The PDK used here is ASAP7 with modified .lib files: the timing, capacitance and power values were changed, while the .lef, .gds and wire RC files are unchanged. All results below are for the modified .lib, and differ from what the original PDK gives.

**src/rtl/scan_cfg_loader.sv**
```systemverilog
// Serial scan-chain configuration loader: stream words in, shift CHAIN_LEN bits MSB-first.
// Optional CRC-8 check of the shifted bits when the CFG_CRC_EN macro is defined.
module scan_cfg_loader #(
  parameter int CHAIN_LEN = 64,
  parameter int WORD_W    = 8
) (
  input  logic              clk,
  input  logic              rst_n,
  input  logic              start,
  input  logic              in_valid,
  input  logic [WORD_W-1:0] in_data,
  output logic              in_ready,
  output logic              scan_in,
  output logic              scan_en,
  output logic              cfg_busy,
  output logic              cfg_done,
  output logic              crc_err
);

  localparam int BIT_W = $clog2(CHAIN_LEN + 1);
  localparam int SH_W  = $clog2(WORD_W + 1);
  localparam int ACC_W = $clog2(CHAIN_LEN + 2 * WORD_W + 1);

  localparam logic [1:0] S_IDLE  = 2'd0;
  localparam logic [1:0] S_LOAD  = 2'd1;
  localparam logic [1:0] S_DONE  = 2'd2;
`ifdef CFG_CRC_EN
  localparam logic [1:0] S_CHECK = 2'd3;
`endif

  logic [1:0]        r_state;
  logic [BIT_W-1:0]  r_bit_cnt;
  logic [WORD_W-1:0] r_sh;
  logic [SH_W-1:0]   r_sh_cnt;
  logic [WORD_W-1:0] r_hold;
  logic              r_hold_full;
  logic              r_scan_in;
  logic              r_scan_en;
  logic              r_busy;
  logic              r_done;

  logic              w_shift;
  logic              w_last;
  logic              w_sh_free;
  logic [ACC_W-1:0]  w_acc;
  logic              w_covered;
  logic              w_ready;
  logic              w_accept;

`ifdef CFG_CRC_EN
  logic [7:0]        r_crc;
  logic              r_crc_err;

  function automatic logic [7:0] crc8_step(input logic [7:0] c, input logic b);
    logic fb;
    fb = c[7] ^ b;
    return {c[6:0], 1'b0} ^ (fb ? 8'h07 : 8'h00);
  endfunction
`endif

  assign w_shift   = (r_state == S_LOAD) && (r_sh_cnt != '0);
  assign w_last    = w_shift && (r_bit_cnt == BIT_W'(CHAIN_LEN - 1));
  // Shift register is free for a new word if empty now or emptied by this edge's shift.
  assign w_sh_free = (r_sh_cnt == '0) || (w_shift && (r_sh_cnt == SH_W'(1)));
  assign w_acc     = ACC_W'(r_bit_cnt) + ACC_W'(r_sh_cnt)
                   + (r_hold_full ? ACC_W'(WORD_W) : '0);
  assign w_covered = (w_acc >= ACC_W'(CHAIN_LEN));

  always_comb begin
    w_ready = 1'b0;
    case (r_state)
      S_LOAD:  w_ready = !r_hold_full && !w_covered;
`ifdef CFG_CRC_EN
      S_CHECK: w_ready = 1'b1;
`endif
      default: w_ready = 1'b0;
    endcase
  end

  assign w_accept = in_valid && w_ready;

  always_ff @(posedge clk or negedge rst_n) begin
    if (!rst_n) begin
      r_state     <= S_IDLE;
      r_bit_cnt   <= '0;
      r_sh        <= '0;
      r_sh_cnt    <= '0;
      r_hold      <= '0;
      r_hold_full <= 1'b0;
      r_scan_in   <= 1'b0;
      r_scan_en   <= 1'b0;
      r_busy      <= 1'b0;
      r_done      <= 1'b0;
`ifdef CFG_CRC_EN
      r_crc       <= '0;
      r_crc_err   <= 1'b0;
`endif
    end else begin
      r_scan_en <= 1'b0;
      case (r_state)
        S_IDLE, S_DONE: begin
          if (start) begin
            r_state     <= S_LOAD;
            r_busy      <= 1'b1;
            r_done      <= 1'b0;
            r_bit_cnt   <= '0;
            r_sh_cnt    <= '0;
            r_hold_full <= 1'b0;
`ifdef CFG_CRC_EN
            r_crc       <= '0;
            r_crc_err   <= 1'b0;
`endif
          end else begin
            r_done <= (r_state == S_DONE);
            r_busy <= 1'b0;
          end
        end
        S_LOAD: begin
          // scan_in keeps its last value when starved; only scan_en drops.
          if (w_shift) begin
            r_scan_in <= r_sh[WORD_W-1];
            r_scan_en <= 1'b1;
            r_sh      <= r_sh << 1;
            r_sh_cnt  <= r_sh_cnt - SH_W'(1);
            r_bit_cnt <= r_bit_cnt + BIT_W'(1);
`ifdef CFG_CRC_EN
            r_crc     <= crc8_step(r_crc, r_sh[WORD_W-1]);
`endif
          end
          if (w_sh_free) begin
            if (r_hold_full) begin
              r_sh        <= r_hold;
              r_sh_cnt    <= SH_W'(WORD_W);
              r_hold_full <= 1'b0;
            end else if (w_accept) begin
              r_sh     <= in_data;
              r_sh_cnt <= SH_W'(WORD_W);
            end
          end else if (w_accept) begin
            r_hold      <= in_data;
            r_hold_full <= 1'b1;
          end
          // Unsent low bits of the final word are dropped here.
          if (w_last) begin
            r_sh_cnt    <= '0;
            r_hold_full <= 1'b0;
`ifdef CFG_CRC_EN
            r_state     <= S_CHECK;
`else
            r_state     <= S_DONE;
`endif
          end
        end
`ifdef CFG_CRC_EN
        S_CHECK: begin
          if (w_accept) begin
            r_crc_err <= (in_data[7:0] != r_crc);
            r_state   <= S_DONE;
          end
        end
`endif
        default: r_state <= S_IDLE;
      endcase
    end
  end

  assign in_ready = w_ready;
  assign scan_in  = r_scan_in;
  assign scan_en  = r_scan_en;
  assign cfg_busy = r_busy;
  assign cfg_done = r_done;
`ifdef CFG_CRC_EN
  assign crc_err  = r_crc_err;
`else
  assign crc_err  = 1'b0;
`endif

endmodule

```
**config.mk**
```make
export PLATFORM = asap7
export DESIGN_NAME = scan_cfg_loader
export DESIGN_NICKNAME = d
export VERILOG_FILES = /design/src/rtl/scan_cfg_loader.sv
export SDC_FILE = /design/constraint.sdc
export NUM_CORES = 1
export LEC_CHECK = 0
export BUFFER_PORTS_ARGS = -buffer_cell BUFx2_ASAP7_75t_R
export CORE_UTILIZATION = 45
export CORNER = WC
export DETAILED_ROUTE_END_ITERATION = 6
export GPL_TIMING_DRIVEN = 0
export HOLD_SLACK_MARGIN = 15.0
export PLACE_DENSITY = 0.67
export SLEW_MARGIN = 40
export SYNTH_ARGS = -nofsm -noshare
export SYNTH_HDL_FRONTEND = slang
export SYNTH_SLANG_ARGS = --single-unit
export WC_NLDM_LIB_FILES = /design/modified/asap7sc7p5t_AO_RVT_SS_nldm_211120.lib /design/modified/asap7sc7p5t_INVBUF_RVT_SS_nldm_220122.lib /design/modified/asap7sc7p5t_OA_RVT_SS_nldm_211120.lib /design/modified/asap7sc7p5t_SIMPLE_RVT_SS_nldm_211120.lib /design/modified/asap7sc7p5t_SEQ_RVT_SS_nldm_220123.lib
```
**constraint.sdc**
```tcl
# times in ps, capacitances in fF
create_clock -name clk -period 480 [get_ports clk]
set_input_delay 96 -clock clk [delete_from_list [all_inputs] [get_ports clk]]
set_output_delay 96 -clock clk [all_outputs]
set_load 2 [all_outputs]
```
**asap7_excerpts/config.mk**
```make
# Excerpt of asap7/config.mk
# A value set with ?= is a default, which the design's own settings replace.
export DONT_USE_CELLS          = *x1p*_ASAP7* *xp*_ASAP7*
export DONT_USE_CELLS          += SDF* ICG*
export IO_PLACER_H             ?= M4
export IO_PLACER_V             ?= M5
export PLACE_DENSITY ?= 0.60
export MIN_ROUTING_LAYER       ?= M2
export MIN_CLK_ROUTING_LAYER   ?= M4
export MAX_ROUTING_LAYER       ?= M7
```
**asap7_excerpts/tech.lef**
```lef
# Excerpt of asap7/lef/asap7_tech_1x_201209.lef
LAYER M1
  TYPE ROUTING ;
  DIRECTION VERTICAL ;
  PITCH 0.036 ;
  WIDTH 0.018 ;
END M1
LAYER M2
  TYPE ROUTING ;
  DIRECTION HORIZONTAL ;
  WIDTH 0.018 ;
  PITCH 0.045 0.036 ;
END M2
LAYER M3
  TYPE ROUTING ;
  DIRECTION VERTICAL ;
  PITCH 0.036 ;
  WIDTH 0.018 ;
END M3
LAYER M4
  TYPE ROUTING ;
  DIRECTION HORIZONTAL ;
  PITCH 0.048 ;
  WIDTH 0.024 ;
END M4
LAYER M5
  TYPE ROUTING ;
  DIRECTION VERTICAL ;
  PITCH 0.048 ;
  WIDTH 0.024 ;
END M5
LAYER M6
  TYPE ROUTING ;
  DIRECTION HORIZONTAL ;
  PITCH 0.064 ;
  WIDTH 0.032 ;
END M6
LAYER M7
  TYPE ROUTING ;
  DIRECTION VERTICAL ;
  PITCH 0.064 ;
  WIDTH 0.032 ;
  TYPE ROUTING ;
  DIRECTION VERTICAL ;
END M7
# Excerpt of asap7/lef/asap7sc7p5t_28_R_1x_220121a.lef
SITE asap7sc7p5t
  CLASS CORE ;
  SIZE 0.054 BY 0.270 ;
END asap7sc7p5t
```
**asap7_excerpts/setRC.tcl**
```tcl
# Excerpt of asap7/setRC.tcl
# kohm/um and fF/um, for estimates until the routed wires are extracted.
set_layer_rc -layer M2 -resistance 4.62311E-02 -capacitance 1.84542E-01
set_layer_rc -layer M3 -resistance 3.63251E-02 -capacitance 1.53955E-01
set_layer_rc -layer M4 -resistance 2.03083E-02 -capacitance 1.89434E-01
set_layer_rc -layer M5 -resistance 1.93005E-02 -capacitance 1.71593E-01
set_layer_rc -layer M6 -resistance 1.18619E-02 -capacitance 1.76146E-01
set_layer_rc -layer M7 -resistance 1.25311E-02 -capacitance 1.47030E-01
set_wire_rc -signal -resistance 3.23151E-02 -capacitance 1.73323E-01
set_wire_rc -clock -resistance 5.13971E-02 -capacitance 1.44549E-01
```
**asap7_excerpts/modified/cells.lib**
```liberty
/* modified .lib (not the original values) */
/* An excerpt, not the whole library; the values are the modified ones that the flow read. Cells:
   for some kinds of gate, the type with the most total area after synthesis of run 1. Some cells of
   the worst setup path after layout of run 1 are included. Delay tables are given for some arcs of
   that path, cut to the rows and columns near its slews and loads. Of an arc's conditions, only
   those that set its delay on the path are kept. The other tables are samples, cut to their first
   index points. Units and nominal conditions, the same in each file, are given once. Other cells,
   attributes and tables are omitted. */
/* /design/modified/asap7sc7p5t_AO_RVT_SS_nldm_211120.lib (modified) */
library (asap7sc7p5t_AO_RVT_SS_nldm_211120) {
  delay_model : table_lookup;
  capacitive_load_unit (1,ff);
  leakage_power_unit : "1pW";
  time_unit : "1ps";
  voltage_unit : "1V";
  input_threshold_pct_fall : 50;
  input_threshold_pct_rise : 50;
  nom_voltage : 0.63;
  output_threshold_pct_fall : 50;
  output_threshold_pct_rise : 50;
  slew_lower_threshold_pct_fall : 10;
  slew_lower_threshold_pct_rise : 10;
  slew_upper_threshold_pct_fall : 90;
  slew_upper_threshold_pct_rise : 90;
  lu_table_template (delay_template_7x7_x1) {
    variable_1 : input_net_transition;
    variable_2 : total_output_net_capacitance;
  }
  power_lut_template (power_template_7x7_x1) {
    variable_1 : input_transition_time;
    variable_2 : total_output_net_capacitance;
  }
  cell (AO21x1_ASAP7_75t_R) {
    area : 0.08748;
    leakage_power () {
      value : 3382.61;
    }
    pin (Y) {
      direction : output;
      function : "(A1 * A2) + (B)";
      timing () {
        related_pin : "A1";
        timing_sense : positive_unate;
        timing_type : combinational;
        cell_rise (delay_template_7x7_x1) {
          index_1 ("5, 10");
          index_2 ("0.72, 1.44");
          values ( \
            "24.5304, 29.7503", \
            "25.7857, 31.0087" \
          );
        }
      }
      internal_power () {
        related_pin : "B";
        when : "(!A1 * !A2)";
        rise_power (power_template_7x7_x1) {
          index_1 ("5, 10");
          index_2 ("0.72, 1.44");
          values ( \
            "0.0520175, 0.0537239", \
            "0.0505107, 0.0522831" \
          );
        }
      }
    }
    pin (A1) {
      direction : input;
      capacitance : 0.560812;
    }
    pin (A2) {
      direction : input;
      capacitance : 0.575795;
    }
    pin (B) {
      direction : input;
      capacitance : 0.576764;
    }
  }
}
/* /design/modified/asap7sc7p5t_INVBUF_RVT_SS_nldm_220122.lib (modified) */
library (asap7sc7p5t_INVBUF_RVT_SS_nldm_211120) {
  lu_table_template (delay_template_7x7_x1) {
    variable_1 : input_net_transition;
    variable_2 : total_output_net_capacitance;
  }
  cell (BUFx2_ASAP7_75t_R) {
    area : 0.0729;
    leakage_power () {
      value : 3111.74;
    }
    pin (Y) {
      direction : output;
      function : "A";
    }
    pin (A) {
      direction : input;
      capacitance : 0.440655;
    }
  }
  cell (BUFx3_ASAP7_75t_R) {
    area : 0.08748;
    pin (Y) {
      direction : output;
      function : "A";
      timing () {
        related_pin : "A";
        timing_sense : positive_unate;
        timing_type : combinational;
        cell_rise (delay_template_7x7_x1) {
          index_1 ("20, 40");
          index_2 ("1.44, 2.88");
          values ( \
            "26.3288, 29.9508", \
            "32.8331, 36.4968" \
          );
        }
      }
    }
    pin (A) {
      direction : input;
      capacitance : 0.511305;
    }
  }
  cell (INVx1_ASAP7_75t_R) {
    area : 0.04374;
    leakage_power () {
      value : 2015.4;
    }
    pin (Y) {
      direction : output;
      function : "!A";
      timing () {
        related_pin : "A";
        timing_sense : negative_unate;
        timing_type : combinational;
        cell_rise (delay_template_7x7_x1) {
          index_1 ("5, 10, 20");
          index_2 ("0.72, 1.44, 2.88");
          values ( \
            "10.1348, 14.9158, 24.3563", \
            "11.9396, 16.7536, 26.2049", \
            "15.5142, 20.4294, 29.9019" \
          );
        }
      }
    }
    pin (A) {
      direction : input;
      capacitance : 0.428287;
    }
  }
}
/* /design/modified/asap7sc7p5t_OA_RVT_SS_nldm_211120.lib (modified) */
library (asap7sc7p5t_OA_RVT_SS_nldm_211120) {
  lu_table_template (delay_template_7x7_x1) {
    variable_1 : input_net_transition;
    variable_2 : total_output_net_capacitance;
  }
  cell (OA211x2_ASAP7_75t_R) {
    area : 0.11664;
    leakage_power () {
      value : 5544.46;
    }
    pin (Y) {
      direction : output;
      function : "(A1 * B * C) + (A2 * B * C)";
    }
    pin (A1) {
      direction : input;
      capacitance : 0.520396;
    }
    pin (A2) {
      direction : input;
      capacitance : 0.553613;
    }
    pin (B) {
      direction : input;
      capacitance : 0.419683;
    }
    pin (C) {
      direction : input;
      capacitance : 0.431429;
    }
  }
  cell (OAI21x1_ASAP7_75t_R) {
    area : 0.11664;
    pin (Y) {
      direction : output;
      function : "(!A1 * !A2) + (!B)";
      timing () {
        related_pin : "A2";
        timing_sense : negative_unate;
        timing_type : combinational;
        cell_rise (delay_template_7x7_x1) {
          index_1 ("40, 80, 160");
          index_2 ("0.72, 1.44");
          values ( \
            "18.643, 22.898", \
            "23.1043, 28.471", \
            "29.1572, 35.838" \
          );
        }
      }
    }
    pin (A1) {
      direction : input;
      capacitance : 1.18248;
    }
    pin (A2) {
      direction : input;
      capacitance : 1.00552;
    }
    pin (B) {
      direction : input;
      capacitance : 1.34269;
    }
  }
}
/* /design/modified/asap7sc7p5t_SIMPLE_RVT_SS_nldm_211120.lib (modified) */
library (asap7sc7p5t_SIMPLE_RVT_SS_nldm_211120) {
  lu_table_template (delay_template_7x7_x1) {
    variable_1 : input_net_transition;
    variable_2 : total_output_net_capacitance;
  }
  power_lut_template (power_template_7x7_x1) {
    variable_1 : input_transition_time;
    variable_2 : total_output_net_capacitance;
  }
  cell (AND3x1_ASAP7_75t_R) {
    area : 0.08748;
    leakage_power () {
      value : 4372.62;
    }
    pin (Y) {
      direction : output;
      function : "(A * B * C)";
      timing () {
        related_pin : "C";
        timing_sense : positive_unate;
        timing_type : combinational;
        cell_fall (delay_template_7x7_x1) {
          index_1 ("5, 10, 20");
          index_2 ("0.72, 1.44");
          values ( \
            "28.4804, 33.6801", \
            "30.6118, 35.8208", \
            "35.274, 40.4753" \
          );
        }
      }
    }
    pin (A) {
      direction : input;
      capacitance : 0.515748;
    }
    pin (B) {
      direction : input;
      capacitance : 0.480465;
    }
    pin (C) {
      direction : input;
      capacitance : 0.479722;
    }
  }
  cell (MAJx2_ASAP7_75t_R) {
    area : 0.13122;
    leakage_power () {
      value : 3955.26;
    }
    pin (Y) {
      direction : output;
      function : "(A * B) + (A * C) + (B * C)";
      timing () {
        related_pin : "A";
        timing_sense : positive_unate;
        timing_type : combinational;
        cell_rise (delay_template_7x7_x1) {
          index_1 ("5, 10");
          index_2 ("1.44, 2.88");
          values ( \
            "35.1981, 41.7354", \
            "36.8913, 43.4104" \
          );
        }
      }
    }
    pin (A) {
      direction : input;
      capacitance : 0.533645;
    }
    pin (B) {
      direction : input;
      capacitance : 1.00438;
    }
    pin (C) {
      direction : input;
      capacitance : 0.847316;
    }
  }
  cell (NAND2x1_ASAP7_75t_R) {
    area : 0.08748;
    leakage_power () {
      value : 1468.66;
    }
    pin (Y) {
      direction : output;
      function : "(!A) + (!B)";
      timing () {
        related_pin : "A";
        timing_sense : negative_unate;
        timing_type : combinational;
        cell_rise (delay_template_7x7_x1) {
          index_1 ("5, 10");
          index_2 ("0.72, 1.44");
          values ( \
            "17.2097, 22.6666", \
            "19.1, 24.6038" \
          );
        }
      }
      internal_power () {
        related_pin : "B";
        rise_power (power_template_7x7_x1) {
          index_1 ("5, 10");
          index_2 ("0.72, 1.44, 2.88");
          values ( \
            "0.122319, 0.126145, 0.128928", \
            "0.117295, 0.122086, 0.125404" \
          );
        }
      }
    }
    pin (A) {
      direction : input;
      capacitance : 0.786164;
    }
    pin (B) {
      direction : input;
      capacitance : 0.785777;
    }
  }
  cell (NOR2x1_ASAP7_75t_R) {
    area : 0.08748;
    leakage_power () {
      value : 2204.62;
    }
    pin (Y) {
      direction : output;
      function : "(!A * !B)";
      timing () {
        related_pin : "A";
        timing_sense : negative_unate;
        timing_type : combinational;
        cell_rise (delay_template_7x7_x1) {
          index_1 ("10, 20, 40, 80");
          index_2 ("0.72, 1.44");
          values ( \
            "13.2403, 17.2222", \
            "15.6419, 19.6535", \
            "18.9513, 23.7222", \
            "22.8278, 28.8816" \
          );
        }
      }
    }
    pin (A) {
      direction : input;
      capacitance : 0.752164;
    }
    pin (B) {
      direction : input;
      capacitance : 0.764523;
    }
  }
  cell (OR3x1_ASAP7_75t_R) {
    area : 0.08748;
    leakage_power () {
      value : 1646.38;
    }
    pin (Y) {
      direction : output;
      function : "(A) + (B) + (C)";
    }
    pin (A) {
      direction : input;
      capacitance : 0.565654;
    }
    pin (B) {
      direction : input;
      capacitance : 0.52623;
    }
    pin (C) {
      direction : input;
      capacitance : 0.526767;
    }
  }
  cell (OR4x1_ASAP7_75t_R) {
    area : 0.10206;
    pin (Y) {
      direction : output;
      function : "(A) + (B) + (C) + (D)";
      timing () {
        related_pin : "D";
        timing_sense : positive_unate;
        timing_type : combinational;
        cell_fall (delay_template_7x7_x1) {
          index_1 ("10, 20, 40");
          index_2 ("0.72, 1.44, 2.88");
          values ( \
            "76.4413, 84.7701, 98.0998", \
            "78.8106, 87.1502, 100.476", \
            "83.0172, 91.3666, 104.682" \
          );
        }
      }
    }
    pin (A) {
      direction : input;
      capacitance : 0.570608;
    }
    pin (B) {
      direction : input;
      capacitance : 0.525176;
    }
    pin (C) {
      direction : input;
      capacitance : 0.521029;
    }
    pin (D) {
      direction : input;
      capacitance : 0.540694;
    }
  }
  cell (TIEHIx1_ASAP7_75t_R) {
    area : 0.04374;
    leakage_power () {
      value : 2.14419;
    }
    pin (H) {
      direction : output;
      function : "1";
    }
  }
  cell (XNOR2x2_ASAP7_75t_R) {
    area : 0.16038;
    leakage_power () {
      value : 8199.9;
    }
    pin (Y) {
      direction : output;
      function : "(A * B) + (!A * !B)";
      timing () {
        related_pin : "B";
        timing_sense : negative_unate;
        timing_type : combinational;
        when : "!A";
        cell_fall (delay_template_7x7_x1) {
          index_1 ("20, 40");
          index_2 ("1.44, 2.88");
          values ( \
            "79.4511, 87.4003", \
            "87.1389, 95.1011" \
          );
        }
      }
    }
    pin (A) {
      direction : input;
      capacitance : 0.748819;
    }
    pin (B) {
      direction : input;
      capacitance : 0.712797;
    }
  }
}
/* /design/modified/asap7sc7p5t_SEQ_RVT_SS_nldm_220123.lib (modified) */
library (asap7sc7p5t_SEQ_RVT_SS_nldm_220123) {
  lu_table_template (delay_template_7x7) {
    variable_1 : input_net_transition;
    variable_2 : total_output_net_capacitance;
  }
  power_lut_template (passive_power_template_7x1) {
    variable_1 : input_transition_time;
  }
  cell (DFFASRHQNx1_ASAP7_75t_R) {
    area : 0.37908;
    leakage_power () {
      value : 7087.77;
    }
    pin (QN) {
      direction : output;
      function : "IQN";
      timing () {
        related_pin : "CLK";
        timing_sense : non_unate;
        timing_type : rising_edge;
        cell_fall (delay_template_7x7) {
          index_1 ("20, 40, 80");
          index_2 ("0.72, 1.44, 2.88");
          values ( \
            "66.9856, 74.2792, 85.3577", \
            "72.3718, 79.6645, 90.7507", \
            "80.964, 88.2851, 99.372" \
          );
        }
      }
    }
    pin (CLK) {
      direction : input;
      capacitance : 0.412283;
      internal_power () {
        when : "(!D * !RESETN * !SETN * !QN)";
        rise_power (passive_power_template_7x1) {
          index_1 ("5, 10");
          values ( \
            "0.212268, 0.210696" \
          );
        }
      }
    }
    pin (D) {
      direction : input;
      capacitance : 0.50142;
    }
    pin (RESETN) {
      direction : input;
      capacitance : 0.668824;
    }
    pin (SETN) {
      direction : input;
      capacitance : 0.975089;
    }
    ff (IQN,IQNN) {
      clear : "!SETN";
      clocked_on : "CLK";
      next_state : "!D";
      preset : "!RESETN";
    }
  }
}
```
The following results are with the modified .lib, not the original.
# Word-level counts from Yosys, hierarchy flattened
# Index checks and enable logic that the tools add are counted.
[op_classes]
reduce_logical = 19
order_cmp = 1
n_addsub = 4
n_eq_ne = 8
bitwise = 1
mux = 28
[op_table]
columns = ["op", "n"]
rows = [
  ["8-bit two-way mux", 4],
  ["4-bit two-way mux", 7],
  ["7-bit by 4-bit adder with 7-bit output", 2],
  ["7-bit two-way mux", 2],
  ["7-bit case mux with 2 select lines", 1],
  ["1-bit two-way mux", 9],
  ["3-bit AND reduction", 3],
  ["4-bit case mux with 2 select lines", 1],
  ["7-bit by 1-bit adder with 7-bit output (second input constant)", 1],
  ["7-bit by 6-bit equality test with 1-bit output (second input constant)", 1],
  ["7-bit greater-or-equal comparator (second input constant)", 1],
  ["2-bit != test (second input constant)", 3],
  ["2-bit AND reduction", 3],
  ["1-bit logical AND", 5],
  ["4-bit by 1-bit equality test with 1-bit output (second input constant)", 1],
  ["4-bit logical NOT", 1],
  ["2-bit two-way mux", 2],
  ["4-bit != test (second input constant)", 1],
  ["2-bit case mux with 2 select lines", 1],
  ["4-bit nonzero test", 1],
  ["4-bit by 1-bit subtractor with 4-bit output (second input constant)", 1],
  ["2-bit by 1-bit equality test with 1-bit output (second input constant)", 1],
  ["2-bit equality test (second input constant)", 1],
  ["1-bit logical NOT", 2],
  ["6 further kinds", 6],
]
[word_totals]
register_bits = 34
word_cells = 71
inputBits = 12
out_inout_bits = 6

# Logic depth before layout (Yosys ltp)
# Gate-level depths: netlist of run 1.
[logic_depth]
depth_word = 12
depth_mapped = 12
ltp_nobuf = 8

# Worst setup path after synthesis of run 1
# No wires, ideal clock.
[synth_timing]
path_kind = "reg-to-reg"
start = "register r_bit_cnt[5]"
end = "register r_sh[7]"
slack_ps = 8.4
stages_incl_launch_ff = 9
required_ps = 453.1
t_arrival_ps = 444.7
setup_time_ps = 26.9
cell_sequence = "DFFASRHQNx1 BUFx2 AO21x1 OR4x1 OA211x2 AOI21x1 BUFx3 OR2x2 AO31x2"
[synth_via]
elab_chain_cells = 10
[synth_lines]
columns = ["item", "line_no", "source"]
rows = [
  ["start: declaration", "32", "logic [BIT_W-1:0] r_bit_cnt;"],
  ["start signal: assignment", "125", "r_bit_cnt <= r_bit_cnt + BIT_W'(1);"],
  ["7-bit by 4-bit adder with 7-bit output", "65", "assign w_acc = ACC_W'(r_bit_cnt) + ACC_W'(r_sh_cnt)"],
  ["7-bit by 4-bit adder with 7-bit output", "66", "+ (r_hold_full ? ACC_W'(WORD_W) : '0);"],
  ["7-bit greater-or-equal comparator", "67", "assign w_covered = (w_acc >= ACC_W'(CHAIN_LEN));"],
  ["1-bit logical NOT", "72", "S_LOAD: w_ready = !r_hold_full && !w_covered;"],
  ["1-bit logical AND", "72", ""],
  ["1-bit two-way mux", "71", "case (r_state)"],
  ["1-bit logical AND", "80", "assign w_accept = in_valid && w_ready;"],
  ["8-bit two-way mux", "135", "end else if (w_accept) begin"],
  ["8-bit two-way mux", "131", "if (r_hold_full) begin"],
  ["8-bit two-way mux", "130", "if (w_sh_free) begin"],
  ["end signal: assignment", "123", "r_sh <= r_sh << 1;"],
  ["end signal: assignment", "132", "r_sh <= r_hold;"],
  ["end signal: assignment", "136", "r_sh <= in_data;"],
  ["end: declaration", "33", "logic [WORD_W-1:0] r_sh;"],
]
# No other way between the ends.
# A chain may end at the register's enable or synchronous reset.

# Worst setup path after layout of run 1
[layout_timing]
start = "register r_bit_cnt[3]"
end = "output in_ready"
[layout_via]
elab_chain_cells = 6
[layout_lines]
columns = ["item", "line_no", "source"]
rows = [
  ["7-bit by 4-bit adder with 7-bit output", "65", ""],
  ["7-bit by 4-bit adder with 7-bit output", "66", ""],
  ["7-bit greater-or-equal comparator", "67", ""],
  ["1-bit logical NOT", "72", ""],
  ["1-bit logical AND", "72", ""],
  ["1-bit two-way mux", "71", ""],
  ["end: declaration", "12", "output logic in_ready,"],
]
# No other way between the ends.

# Use of the excerpt's cells after synthesis of run 1
[synth_cells_by_type]
columns = ["cell", "n", "total_area_um2"]
rows = [
  ["DFFASRHQNx1", 34, 12.889],
  ["AO21x1", 27, 2.362],
  ["NAND2x1", 15, 1.312],
  ["OA211x2", 11, 1.283],
  ["OAI21x1", 11, 1.283],
  ["AND3x1", 13, 1.137],
  ["OR3x1", 11, 0.962],
  ["INVx1", 16, 0.700],
  ["BUFx2", 9, 0.656],
  ["BUFx3", 6, 0.525],
  ["XNOR2x2", 2, 0.321],
  ["NOR2x1", 3, 0.262],
  ["OR4x1", 2, 0.204],
  ["MAJx2", 1, 0.131],
  ["TIEHIx1", 1, 0.044],
  ["types not in the excerpt (21)", 75, 9.550],
  ["total", 237, 33.621],
]

# Cell delays on the worst setup path of the routed design of run 1
# Loads are pin plus wire capacitance. Wire resistance can move a delay away from a plain table lookup.
[layout_launch]
path_kind = "reg-to-output"
launch_clock_arrival_ps = 71.5
[layout_path_arcs]
columns = ["cell", "pins", "edge_in_out", "input_wire_delay_ps", "input_transition_ps", "fanout", "load_fF", "arc_delay_ps"]
rows = [
  ["DFFASRHQNx1", "CLK -> QN", "rise -> fall", 0.0, 46.4, 1, 1.14, 78.0],
  ["BUFx6f", "A -> Y", "fall -> fall", 0.1, 31.5, 4, 3.09, 31.9],
  ["AND3x1", "C -> Y", "fall -> fall", 0.4, 12.6, 1, 0.72, 31.8],
  ["OR4x1", "D -> Y", "fall -> fall", 0.1, 15.9, 2, 1.71, 88.6],
  ["OAI21x1", "A2 -> Y", "fall -> rise", 0.2, 43.6, 2, 1.32, 22.6],
  ["XNOR2x2", "B -> Y", "rise -> fall", 0.1, 28.2, 1, 0.83, 79.2],
  ["NOR2x1", "A -> Y", "fall -> rise", 0.1, 22.7, 1, 0.83, 16.7],
  ["BUFx3", "A -> Y", "rise -> rise", 0.1, 20.3, 1, 2.10, 28.0],
]
[layout_capture]
t_arrival_ps = 449.6
required_ps = 384.0
slack_ps = -65.6

The following results are with the modified .lib, not the original.
==> summary.md, run 1 <==
* 1130 µm — first-pass GRT wire length
* 9 — final setup violating endpoints
* 237 — Post-Synthesis Cells
* 34 — flop and latch count out of synthesis
* 9 — Register-to-Register Path Depth
* 113 µm² — die area
* 0 — CTS hold repair buffers
* 0 — MaxCap Viol Count
* 348 — cell count after placement
* output pin — element type at the critical path end
* yes — setup repair after global routing missed its margin
* 2 — total number of H-tree levels
* 5 — number of clock buffers inserted by TritonCTS
* 16 — number of buffers added on ports
* 2290 — number of global-route vias before repair
* 38.3% — sequential fraction of the synthesis area
* 845 nW — static leakage
* 0.517 — Final GP Congestion
* 10.6 µm — Die Span Y
* 692 µm — final wirelength
* 0 — post-detailed-route count of antenna-violating nets
* DFFASRHQNx1_ASAP7_75t_R — prevailing post-synth register cell
* finished with violations — result of the run
* 35 — pin count of the biggest net entering global routing
* 58.1% — utilization of the core after routing
* BUFx2_ASAP7_75t_R — CTS root buffer
* 24.2% — layout overhead on the synthesized area
* 53 µm — routed wire length on M4
* 49 — drt first-iter violations
* 10.6 µm — die boundary width
* 450 ps — Crit path arrival time
* r_bit_cnt[3] — reg-to-reg critical path startpoint
* 1.82 µm — average detailed-routed wire length per instance
* r_sh[5] — reg2reg end
* 345 µm — WL M3
* -65.6 ps — setup slack after layout
* built — CTS tree
* 546 ps — Min Clock Period, post-route
* 331 — post-layout net count
* 6.72 ps — maximum clock skew at final layout
* 0 — Final Max Tran Viols
* 2.74 mV — peak ir drop on the vdd network
* 381 — Layout Cells excl Fill
* flip-flop to output pin — WS Path Type
* 280 µm — DRT M2 WL
* 0 — Fin. Hold Viols
* 0.142 µm² — synthesized area divided by synthesized cell count
* M5 — uppermost signal routing layer after detailed routing
* 46 ps — register clock-pin slew on the reported worst setup and hold paths
* 18 — number of top-level design ports
* 0 — Antenna Cells
* 7.92% — Total GRT Usage
* 54.1% — worst relative slew slack
* setup timing — violations in the final reports
* 402 — fill cell total of the finished layout
* 1830 MHz — Max Clock Freq
* 42.9% — share of final-layout standard cells stronger than drive strength 1
* 114% — Tcrit/Tclk final
* 2 — maximum buffer depth of the clock tree
* 48.4 ps — final hold slack
* 2442 — Via Count
* 147 ps — transition time at the pin with the least slew margin
* 34 — # clock sinks
* 384 ps — data required time at the worst endpoint
* 3 — number of iterations in the first detailed-routing pass
* 100% — share of synthesized registers carrying an async set or reset
* 72 ps — clock latency on the worst-skew pair
* 1 — total of warnings raised by yosys
* flip-flop — launching element type of the critical path
* 71.9 µm² — Core ar.
* 460 µm — post-DP HPWL
* 31 — row count
* 12000 nW/µm² — power per cell area
* 46.8% — Initial Utilization
* -14 ps — register-to-register setup slack
* 0 — post-detailed-route DRC marker count
* 0 — total gr overflow
* 33.6 µm² — synthesized cell area
* input port to async pin — Min-Delay Path Class
* 4 — largest fanout of any net on the critical path
* 36 — count of unique library cells instantiated by Yosys
* 6.41 — via count normalized by instance count
==> stage by stage <==
step / cell area [µm²] / TNS (ps) / total power [W] / worst slack [ps]
finish: 41.7 / -132 / 0.000502 / -65.6
global route: 41.7 / -255 / 0.000523 / -83.3
CTS: 39.8 / -148 / 0.000479 / -72.0
detailed placement: 38.1 / -207 / 0.000437 / -32.3
global placement: 38.0 / -181 / 0.000433 / -31.2
floorplan: 35.1 / 0 / 0.000399 / 8.43
==> cell usage in the layout, fill, tap and decap left out, types with 2 or more instances in the layout <==
cell                     count
BUFx2_ASAP7_75t_R           25
OAI21x1_ASAP7_75t_R         11
OA22x2_ASAP7_75t_R           2
BUFx6f_ASAP7_75t_R          11
INVx3_ASAP7_75t_R            2
AO31x2_ASAP7_75t_R           7
AND2x4_ASAP7_75t_R           2
OA211x2_ASAP7_75t_R         11
BUFx3_ASAP7_75t_R           28
NAND2x1_ASAP7_75t_R         12
AO21x1_ASAP7_75t_R          25
XNOR2x2_ASAP7_75t_R          2
BUFx12f_ASAP7_75t_R          2
TIEHIx1_ASAP7_75t_R         34
OA21x2_ASAP7_75t_R          10
OR2x2_ASAP7_75t_R           10
NOR2x1_ASAP7_75t_R           3
OR4x1_ASAP7_75t_R            2
AO21x2_ASAP7_75t_R           2
AND3x1_ASAP7_75t_R          12
DFFASRHQNx1_ASAP7_75t_R     34
NAND2x2_ASAP7_75t_R          6
INVx1_ASAP7_75t_R           16
AND2x2_ASAP7_75t_R          11
OR3x1_ASAP7_75t_R           11
AOI21x1_ASAP7_75t_R         15
==> kinds of logic after synthesis <==
logic type,count (synthesis),share of synthesized area (%)
compound gates,87,30.5
buf+inv,37,8.89
simple gates,74,20.7
fa+ha+maj,1,0.390
xor+xnor,2,0.954
other cells,2,0.260
flops,34,38.3
==> layer usage <==
metal  vias up  track usage, %
M7           -               0
M2        1365            18.9
M1         948               -
M6           0               0
M5           0            1.61
M3         115            15.9
M4          14            2.06
==> flip-flops by register name, indices dropped and copies added, names as in the netlist, 2 cells and up <==
register and count:
r_hold 8, r_sh 8, r_bit_cnt 7, r_sh_cnt 4, r_state 2
==> power by group <==
group / total [W] / switching (W) / internal, W
clock: 0.0000274 / 0.0000209 / 0.00000652
combinational: 0.000342 / 0.000184 / 0.000158
sequential: 0.000132 / 0.0000244 / 0.000108
==> worst max-delay path, cell delays in order, from the launching register on <==
cell and delay [ps]:
DFFASRHQNx1_ASAP7_75t_R 78, BUFx6f_ASAP7_75t_R 32, AND3x1_ASAP7_75t_R 32, OR4x1_ASAP7_75t_R 89, OAI21x1_ASAP7_75t_R 23, XNOR2x2_ASAP7_75t_R 79, NOR2x1_ASAP7_75t_R 17, BUFx3_ASAP7_75t_R 28
==> worst max-delay path by stage <==
stage	cells after the start	endpoint	slack [ps]	from
floorplan	8	r_sh[7]	8	r_bit_cnt[5]
global placement	6	in_ready	-31	r_state[0]
detailed placement	8	r_sh[7]	-32	r_bit_cnt[5]
CTS	7	in_ready	-72	r_hold_full
global route	7	in_ready	-83	r_bit_cnt[3]
finish	7	in_ready	-66	r_bit_cnt[3]
==> Yosys cell counts, types with 2 or more instances <==
library cell             number  area (µm²)
NOR2x1_ASAP7_75t_R            3       0.262
OA22x2_ASAP7_75t_R            2       0.292
BUFx2_ASAP7_75t_R             9       0.656
OA21x2_ASAP7_75t_R           10        1.02
BUFx12f_ASAP7_75t_R           2       0.525
INVx1_ASAP7_75t_R            16       0.700
AND2x2_ASAP7_75t_R           11       0.962
AND3x1_ASAP7_75t_R           13        1.14
NAND2x1_ASAP7_75t_R          15        1.31
OAI21x1_ASAP7_75t_R          11        1.28
DFFASRHQNx1_ASAP7_75t_R      34        12.9
XNOR2x2_ASAP7_75t_R           2       0.321
BUFx3_ASAP7_75t_R             6       0.525
AO31x2_ASAP7_75t_R            7        1.63
OA211x2_ASAP7_75t_R          11        1.28
OR3x1_ASAP7_75t_R            11       0.962
AOI21x1_ASAP7_75t_R          15        1.75
OR2x2_ASAP7_75t_R            10       0.875
AO21x1_ASAP7_75t_R           27        2.36
AND2x4_ASAP7_75t_R            2       0.292
BUFx6f_ASAP7_75t_R            3       0.437
OR4x1_ASAP7_75t_R             2       0.204
NAND2x2_ASAP7_75t_R           2       0.292
==> area by class of cell <==
cell class                      instances  area (µm²)  share of cell area [%]
Clock buffer                            5       0.365                   0.873
Buffer                                 16        1.84                    4.40
Multi-Input combinational cell        165        18.1                    43.4
Tie cell                               35        1.53                    3.67
Sequential cell                        34        12.9                    30.9
Inverter                               17       0.846                    2.03
Tap cell                               62        1.81                    4.33
Timing Repair Buffer                   45        4.20                    10.1
Clock inverter                          2       0.146                   0.349
==> timing repair <==
action / CTS / global route
endpoints found under the setup margin: 18 / 16
resized for setup: 8 / 12
gates cloned: 1 / 0
setup buffers: 12 / 18
pin swaps: 8 / 15
Note: power is estimated with default switching activity, not from simulation.
==> run 2: changes to the inputs <==
PLACE_DENSITY = 0.77   (was 0.67)
The following results are with the modified .lib, not the original.
==> run 2 against run 1 <==
Net effect: fmax is 0.69% higher; clock-buffer cell count grew 1; the run still ends with setup timing unresolved; routed wire length down 0.14%; setup slack better by 3.7 ps; critical path depth unchanged; non-clock buffer count rose by 3; sequential power about the same; sequential cell count unchanged; largest cell class unchanged; register-to-register slack better by 7 ps.
==> summary.md, run 2 (same netlist as run 1, synthesis figures left out) <==
* 1110 µm — first-pass GRT wire length, -1.1%
* 2355 — number of global-route vias before repair, +2.8%
* flip-flop to output pin — WS Path Type
* 2 — total number of H-tree levels, unchanged
* 74 ps — clock latency on the worst-skew pair, +2 ps
* 0 — post-detailed-route DRC marker count, unchanged
* 113 µm² — die area, unchanged
* BUFx6f -> OA21x2 -> OR4x1 -> OAI21x1 -> XNOR2x2 -> NOR2x1 -> BUFx3 — ordered cell list for the critical path
* 42.3% — share of final-layout standard cells stronger than drive strength 1, -0.66 points
* 0 — CTS hold repair buffers, unchanged
* 3 — number of iterations in the first detailed-routing pass, unchanged
* 2 — Buffers & Inverters on Critical Path, unchanged
* 258 µm — DRT M2 WL, -7.9%
* finished with violations — result of the run
* 446 ps — Crit path arrival time, -4 ps
* 6.65 — via count normalized by instance count, +3.8%
* 7.82% — Total GRT Usage, -0.10 points
* 18 — number of top-level design ports, unchanged
* 10.6 µm — die boundary width, unchanged
* 16 — number of buffers added on ports, unchanged
* 42.1 µm² — final instance area, +0.87%
* 2 — final setup violating endpoints, -7
* 0 — Fin. Hold Viols, unchanged
* input port to async pin — Min-Delay Path Class
* flip-flop — launching element type of the critical path
* 392 — fill cell total of the finished layout, -2.5%
* 0.502 — Final GP Congestion, -3.0%
* 113% — Tcrit/Tclk final, -0.78 points
* 71.9 µm² — Core ar., unchanged
* 0 — Antenna Cells, unchanged
* 58.6% — utilization of the core after routing, +0.51 points
* 49 ps — register clock-pin slew on the reported worst setup and hold paths, +2 ps
* setup timing — violations in the final reports
* built — CTS tree
* 38.1 µm² — area of placed instances, unchanged
* 384 ps — data required time at the worst endpoint, about the same
* -6 ps — register-to-register setup slack, +7 ps
* 12100 nW/µm² — power per cell area, +0.43%
* 31 — row count, unchanged
* 348 µm — WL M3, +0.87%
* 46.8% — Initial Utilization, unchanged
* r_hold (8), r_sh (8), r_bit_cnt (7) — largest registers
* 2568 — Via Count, +5.2%
* 2 — maximum buffer depth of the clock tree, unchanged
* 1.79 µm — average detailed-routed wire length per instance, -1.4%
* 4 — largest fanout of any net on the critical path, unchanged
* 860 nW — static leakage, +1.7%
* 25.2% — layout overhead on the synthesized area
* 152 ps — transition time at the pin with the least slew margin, +4.94 ps
* 12.9 µm² — FF+latch area, unchanged
* 87 ps — Worst path max stage delay, about the same
* 0 — MaxCap Viol Count, unchanged
* 34 — # clock sinks, unchanged
* 10.6 µm — Die Span Y, unchanged
* yes — setup repair after global routing missed its margin
* 542 ps — Min Clock Period, post-route, -3.73 ps
* BUFx2_ASAP7_75t_R — CTS root buffer
* -61.9 ps — setup slack after layout, +3.73 ps
* simple AND/OR/NAND/NOR gates — Worst path top cell family by delay
* 691 µm — final wirelength, -0.14%
* 0 — Final Max Tran Viols, unchanged
* OR4x1_ASAP7_75t_R — library cell contributing the largest single delay on the critical path
* 1850 MHz — Max Clock Freq, +0.69%
* 7.70 ps — maximum clock skew at final layout, +0.978 ps
* 49 — drt first-iter violations, unchanged
* 0 — post-detailed-route count of antenna-violating nets, unchanged
* output pin — element type at the critical path end
* 18.1 µm² — area occupied by multi-input gates, about the same
* 34 x DFFASRHQNx1_ASAP7_75t_R, 34 x TIEHIx1_ASAP7_75t_R, 33 x BUFx3_ASAP7_75t_R — commonest non-fill, non-tap cells in the layout
* 3.36 mV — peak ir drop on the vdd network, +23%
* 335 — post-layout net count, +1.2%
* 450 µm — post-DP HPWL, -2.1%
* 52.5% — worst relative slew slack, -1.5 points
* 35 — pin count of the biggest net entering global routing, unchanged
* 5 — number of clock buffers inserted by TritonCTS, unchanged
* 0 — total gr overflow, unchanged
* 65 µm — routed wire length on M4, +23%
==> run 2: cell types whose count changed in the layout (fill, tap and decap cells not counted), moves of 2 or more <==
cell	before	now
AO21x1_ASAP7_75t_R	25	27
NAND2x1_ASAP7_75t_R	12	14
NAND2x2_ASAP7_75t_R	6	4
BUFx6f_ASAP7_75t_R	11	8
BUFx3_ASAP7_75t_R	28	33
==> run 2: what timing repair did <==
action                     4_1_cts  5_1_grt
cloned                           1        1
pin swaps                        9       13
setup buffers                   13       20
setup endpoints to repair       14       21
resized for setup               12        8
==> run 2: area by class of cell <==
| cell class | count | area share, % |
|---|---|---|
| Buffer | 16 | 4.64 |
| Clock buffer | 6 | 1.14 |
| Clock inverter | 2 | 0.277 |
| Inverter | 17 | 2.01 |
| Multi-Input combinational cell | 166 | 43.1 |
| Sequential cell | 34 | 30.6 |
| Tap cell | 62 | 4.29 |
| Tie cell | 35 | 3.64 |
| Timing Repair Buffer | 48 | 10.3 |
==> run 2: metal layers <==
metal,track usage [%],vias up,share of wire (%)
M7,0,-,0
M1,-,959,-
M6,0,0,0
M2,18.1,1443,37
M4,1.88,18,9.4
M3,15.6,148,50
M5,2.48,0,2.7
==> run 2: worst paths after layout <==
kind / startpoint / to / depth (start not counted)
worst min register to register: cfg_done / cfg_done / 1
worst max-delay path: r_bit_cnt[3] / in_ready / 7
worst max register to register: r_sh_cnt[3] / r_sh[7] / 12
min in group clk: cfg_done / cfg_done / 1
max in group asynchronous: rst_n / r_sh[2] / 1
worst min-delay path: rst_n / cfg_done / 1
==> run 2: per-stage QoR <==
stage	hold WS, ps	setup WS [ps]	cells	setup TNS (ps)	total power [W]
after floorplan	61.2	8.43	270	0	0.000399
after global routing	46.3	-74.5	386	-106	0.000529
after global placement	62.9	-29.8	348	-116	0.000432
after CTS	48.6	-68.9	369	-139	0.000485
after detailed placement	66.2	-29.8	348	-170	0.000437
final	45.9	-61.9	386	-68.1	0.000508
==> run 2: worst reg2reg max path: stages, from the launching register on <==
cell and delay (ps):
DFFASRHQNx1_ASAP7_75t_R 73, BUFx6f_ASAP7_75t_R 28, BUFx3_ASAP7_75t_R 24, BUFx6f_ASAP7_75t_R 23, AND3x4_ASAP7_75t_R 50, AND2x4_ASAP7_75t_R 40
OR2x6_ASAP7_75t_R 54, INVx8_ASAP7_75t_R 19, BUFx12f_ASAP7_75t_R 28, AND2x4_ASAP7_75t_R 33, AO21x1_ASAP7_75t_R 35, NAND2x1_ASAP7_75t_R 25
AO31x2_ASAP7_75t_R 34
==> run 2: power breakdown <==
| part | total, W | internal [W] | switching [W] |
|---|---|---|---|
| sequential | 0.000132 | 0.000108 | 0.0000239 |
| clock | 0.0000298 | 0.00000817 | 0.0000217 |
| combinational | 0.000347 | 0.000161 | 0.000185 |
==> run 3: changes to the inputs <==
PLACE_DENSITY = 0.74   (was 0.77)
clock period = 545 ps   (was 480 ps; I/O delays follow)
The following results are with the modified .lib, not the original.
==> run 3 against run 2 <==
Net effect: the run still ends with setup timing unresolved; setup slack gained 47 ps; global-route usage down 0.25 points; clock-buffer cell count decreased by 1; largest cell class unchanged; die area unchanged; sequential cell count unchanged; critical endpoint unchanged; largest power group unchanged; combinational power down 20%; core utilization fell by 3.6 points; sequential share of layout area increased by 2.0 points; critical path type unchanged.
==> summary.md, run 3 (same netlist as run 1, synthesis figures left out) <==
* 43 ps — register clock-pin slew on the reported worst setup and hold paths, -6 ps
* output pin — element type at the critical path end
* 1080 µm — first-pass GRT wire length, -3.3%
* 2 — maximum buffer depth of the clock tree, unchanged
* M5 — uppermost signal routing layer after detailed routing
* 0.000193 W — power dissipated by switching net loads, -16%
* 5 — number of clock buffers inserted by TritonCTS, unchanged
* 0 — CTS hold repair buffers, unchanged
* 10.6 µm — Die Span Y, unchanged
* setup timing — violations in the final reports
* 2285 — number of global-route vias before repair, -3.0%
* 0 — Antenna Cells, unchanged
* 20.0 ps — worst slack after detailed placement, +49.7 ps
* 436 ps — data required time at the worst endpoint, +52 ps
* 16 — number of buffers added on ports, unchanged
* 149 ps — transition time at the pin with the least slew margin, -2.55 ps
* 5.4% — Clk network pwr share, -0.5 points
* 770 nW — static leakage, -10%
* 31 — row count, unchanged
* 327 µm — WL M3, -6.0%
* 53.3% — worst relative slew slack, +0.80 points
* 72 ps — clock latency on the worst-skew pair, about the same
* 261 µm — DRT M2 WL, +1.2%
* input port to async pin — Min-Delay Path Class
* 1790 MHz — Max Clock Freq
* 113 µm² — die area, unchanged
* 314 — post-layout net count, -6.3%
* flip-flop to output pin — WS Path Type
* 34 x DFFASRHQNx1_ASAP7_75t_R, 34 x TIEHIx1_ASAP7_75t_R, 27 x AO21x1_ASAP7_75t_R — commonest non-fill, non-tap cells in the layout
* yes — setup repair after global routing missed its margin
* 62.2 ps — final hold slack, +16.3 ps
* 18 — number of top-level design ports, unchanged
* 10.6 µm — die boundary width, unchanged
* 9 — Register-to-Register Path Depth, -3
* 27.9% — Seq pwr share, +2.0 points
* 46.8% — Initial Utilization, unchanged
* flip-flop — launching element type of the critical path
* 0.527 — Final GP Congestion, +5.0%
* r_sh[7] — reg2reg end
* 6.66 — via count normalized by instance count, about the same
* r_hold (8), r_sh (8), r_bit_cnt (7) — largest registers
* 2 — total number of H-tree levels, unchanged
* 4 — largest fanout of any net on the critical path, unchanged
* 1.82 µm — average detailed-routed wire length per instance, +1.6%
* 450 µm — post-DP HPWL, -0.16%
* 1 — final setup violating endpoints, -1
* 348 — cell count after placement, unchanged
* BUFx2_ASAP7_75t_R — CTS root buffer
* 46.2% — fraction of power spent switching nets, +0.83 points
* 2 — number of iterations in the first detailed-routing pass, -1
* 66.7% — part of the power in combinational logic, -1.5 points
* 560 ps — Min Clock Period, post-route
* 10600 nW/µm² — power per cell area, -12%
* 0 — MaxCap Viol Count, unchanged
* -14.7 ps — setup slack after layout, +47.1 ps
* 0 — post-detailed-route DRC marker count, unchanged
* 0 — Fin. Hold Viols, unchanged
* 662 µm — final wirelength, -4.2%
* 364 — Layout Cells excl Fill, -5.7%
* 0 — total gr overflow, unchanged
* 37 — drt first-iter violations, -24%
* 37.4% — share of final-layout standard cells stronger than drive strength 1, -4.9 points
* finished with violations — result of the run
* 2.50 mV — peak ir drop on the vdd network, -26%
* 52 µm — routed wire length on M4, -20%
* 7.57% — Total GRT Usage, -0.25 points
* 35 — pin count of the biggest net entering global routing, unchanged
* 17.6% — layout overhead on the synthesized area
* 361 — fill cell total of the finished layout, -7.9%
* 0 — Final Max Tran Viols, unchanged
* 34 — # clock sinks, unchanged
* 0.000224 W — internal power, -19%
* 7.27 ps — maximum clock skew at final layout, -0.431 ps
* built — CTS tree
* r_sh_cnt[3] — reg-to-reg critical path startpoint
* 103% — Tcrit/Tclk final
* 2424 — Via Count, -5.6%
* 451 ps — Crit path arrival time, +5 ps
* 71.9 µm² — Core ar., unchanged
* 0 — post-detailed-route count of antenna-violating nets, unchanged
* 17 ps — register-to-register setup slack, +24 ps
-- run 3: worst max-delay path by stage --
stage / endpoint / start / slack, ps
2_1_floorplan: r_sh[7] / r_bit_cnt[5] / 73
3_3_place_gp: in_ready / r_state[0] / 18
3_5_place_dp: in_ready / r_state[0] / 20
4_1_cts: in_ready / r_bit_cnt[3] / -17
5_1_grt: in_ready / r_hold_full / -29
6_report: in_ready / r_sh_cnt[3] / -15
-- run 3: timing repair --
action	CTS	global route
pin swaps	4	4
resized for setup	4	1
endpoints found under the hold margin	0	0
setup buffers	9	2
endpoints found under the setup margin	1	2
-- run 3: worst max-delay path, stage by stage, from the launching register on --
cell and delay, ps:
DFFASRHQNx1_ASAP7_75t_R 78, BUFx6f_ASAP7_75t_R 33, AND3x1_ASAP7_75t_R 32, OR4x1_ASAP7_75t_R 89, OAI21x1_ASAP7_75t_R 23, XNOR2x2_ASAP7_75t_R 79
NOR2x1_ASAP7_75t_R 17, BUFx3_ASAP7_75t_R 29
-- run 3: cell type report --
cell class	instances	area, µm²	area share, %
clock buffer	5	0.365	0.922
tap	62	1.81	4.57
tie	35	1.53	3.87
sequential	34	12.9	32.6
clock inverter	2	0.0875	0.221
buffer	18	2.14	5.42
multi-input combinational	164	17.7	44.8
inverter	17	0.846	2.14
timing repair buffer	27	2.16	5.46
-- run 3: routing by layer --
metal,up-vias,track usage (%)
M1,913,-
M2,1365,16.8
M3,125,15.6
M4,21,2.02
M5,0,2.33
M6,0,0
M7,-,0
-- run 3: power groups by stage --
| stage | Combinational [W] | Clock [W] | Sequential, W |
|---|---|---|---|
| 2_1_floorplan | 0.000237 | 0 | 0.000114 |
| 3_3_place_gp | 0.000264 | 0 | 0.000117 |
| 3_5_place_dp | 0.000267 | 0 | 0.000118 |
| 4_1_cts | 0.000276 | 0.0000230 | 0.000116 |
| 5_1_grt | 0.000292 | 0.0000245 | 0.000118 |
| 6_report | 0.000279 | 0.0000227 | 0.000117 |
-- run 3: per-stage QoR --
| stage | total power (W) | area, µm² | util, % | setup TNS, ps |
|---|---|---|---|---|
| 2_1_floorplan | 0.000351 | 35.1 | - | 0 |
| 3_3_place_gp | 0.000381 | 38.0 | 52.9 | 0 |
| 3_5_place_dp | 0.000385 | 38.1 | 53.0 | 0 |
| 4_1_cts | 0.000415 | 39.3 | 54.7 | -16.6 |
| 5_1_grt | 0.000435 | 39.5 | 55.0 | -29.2 |
| 6_report | 0.000418 | 39.5 | 55.0 | -14.7 |
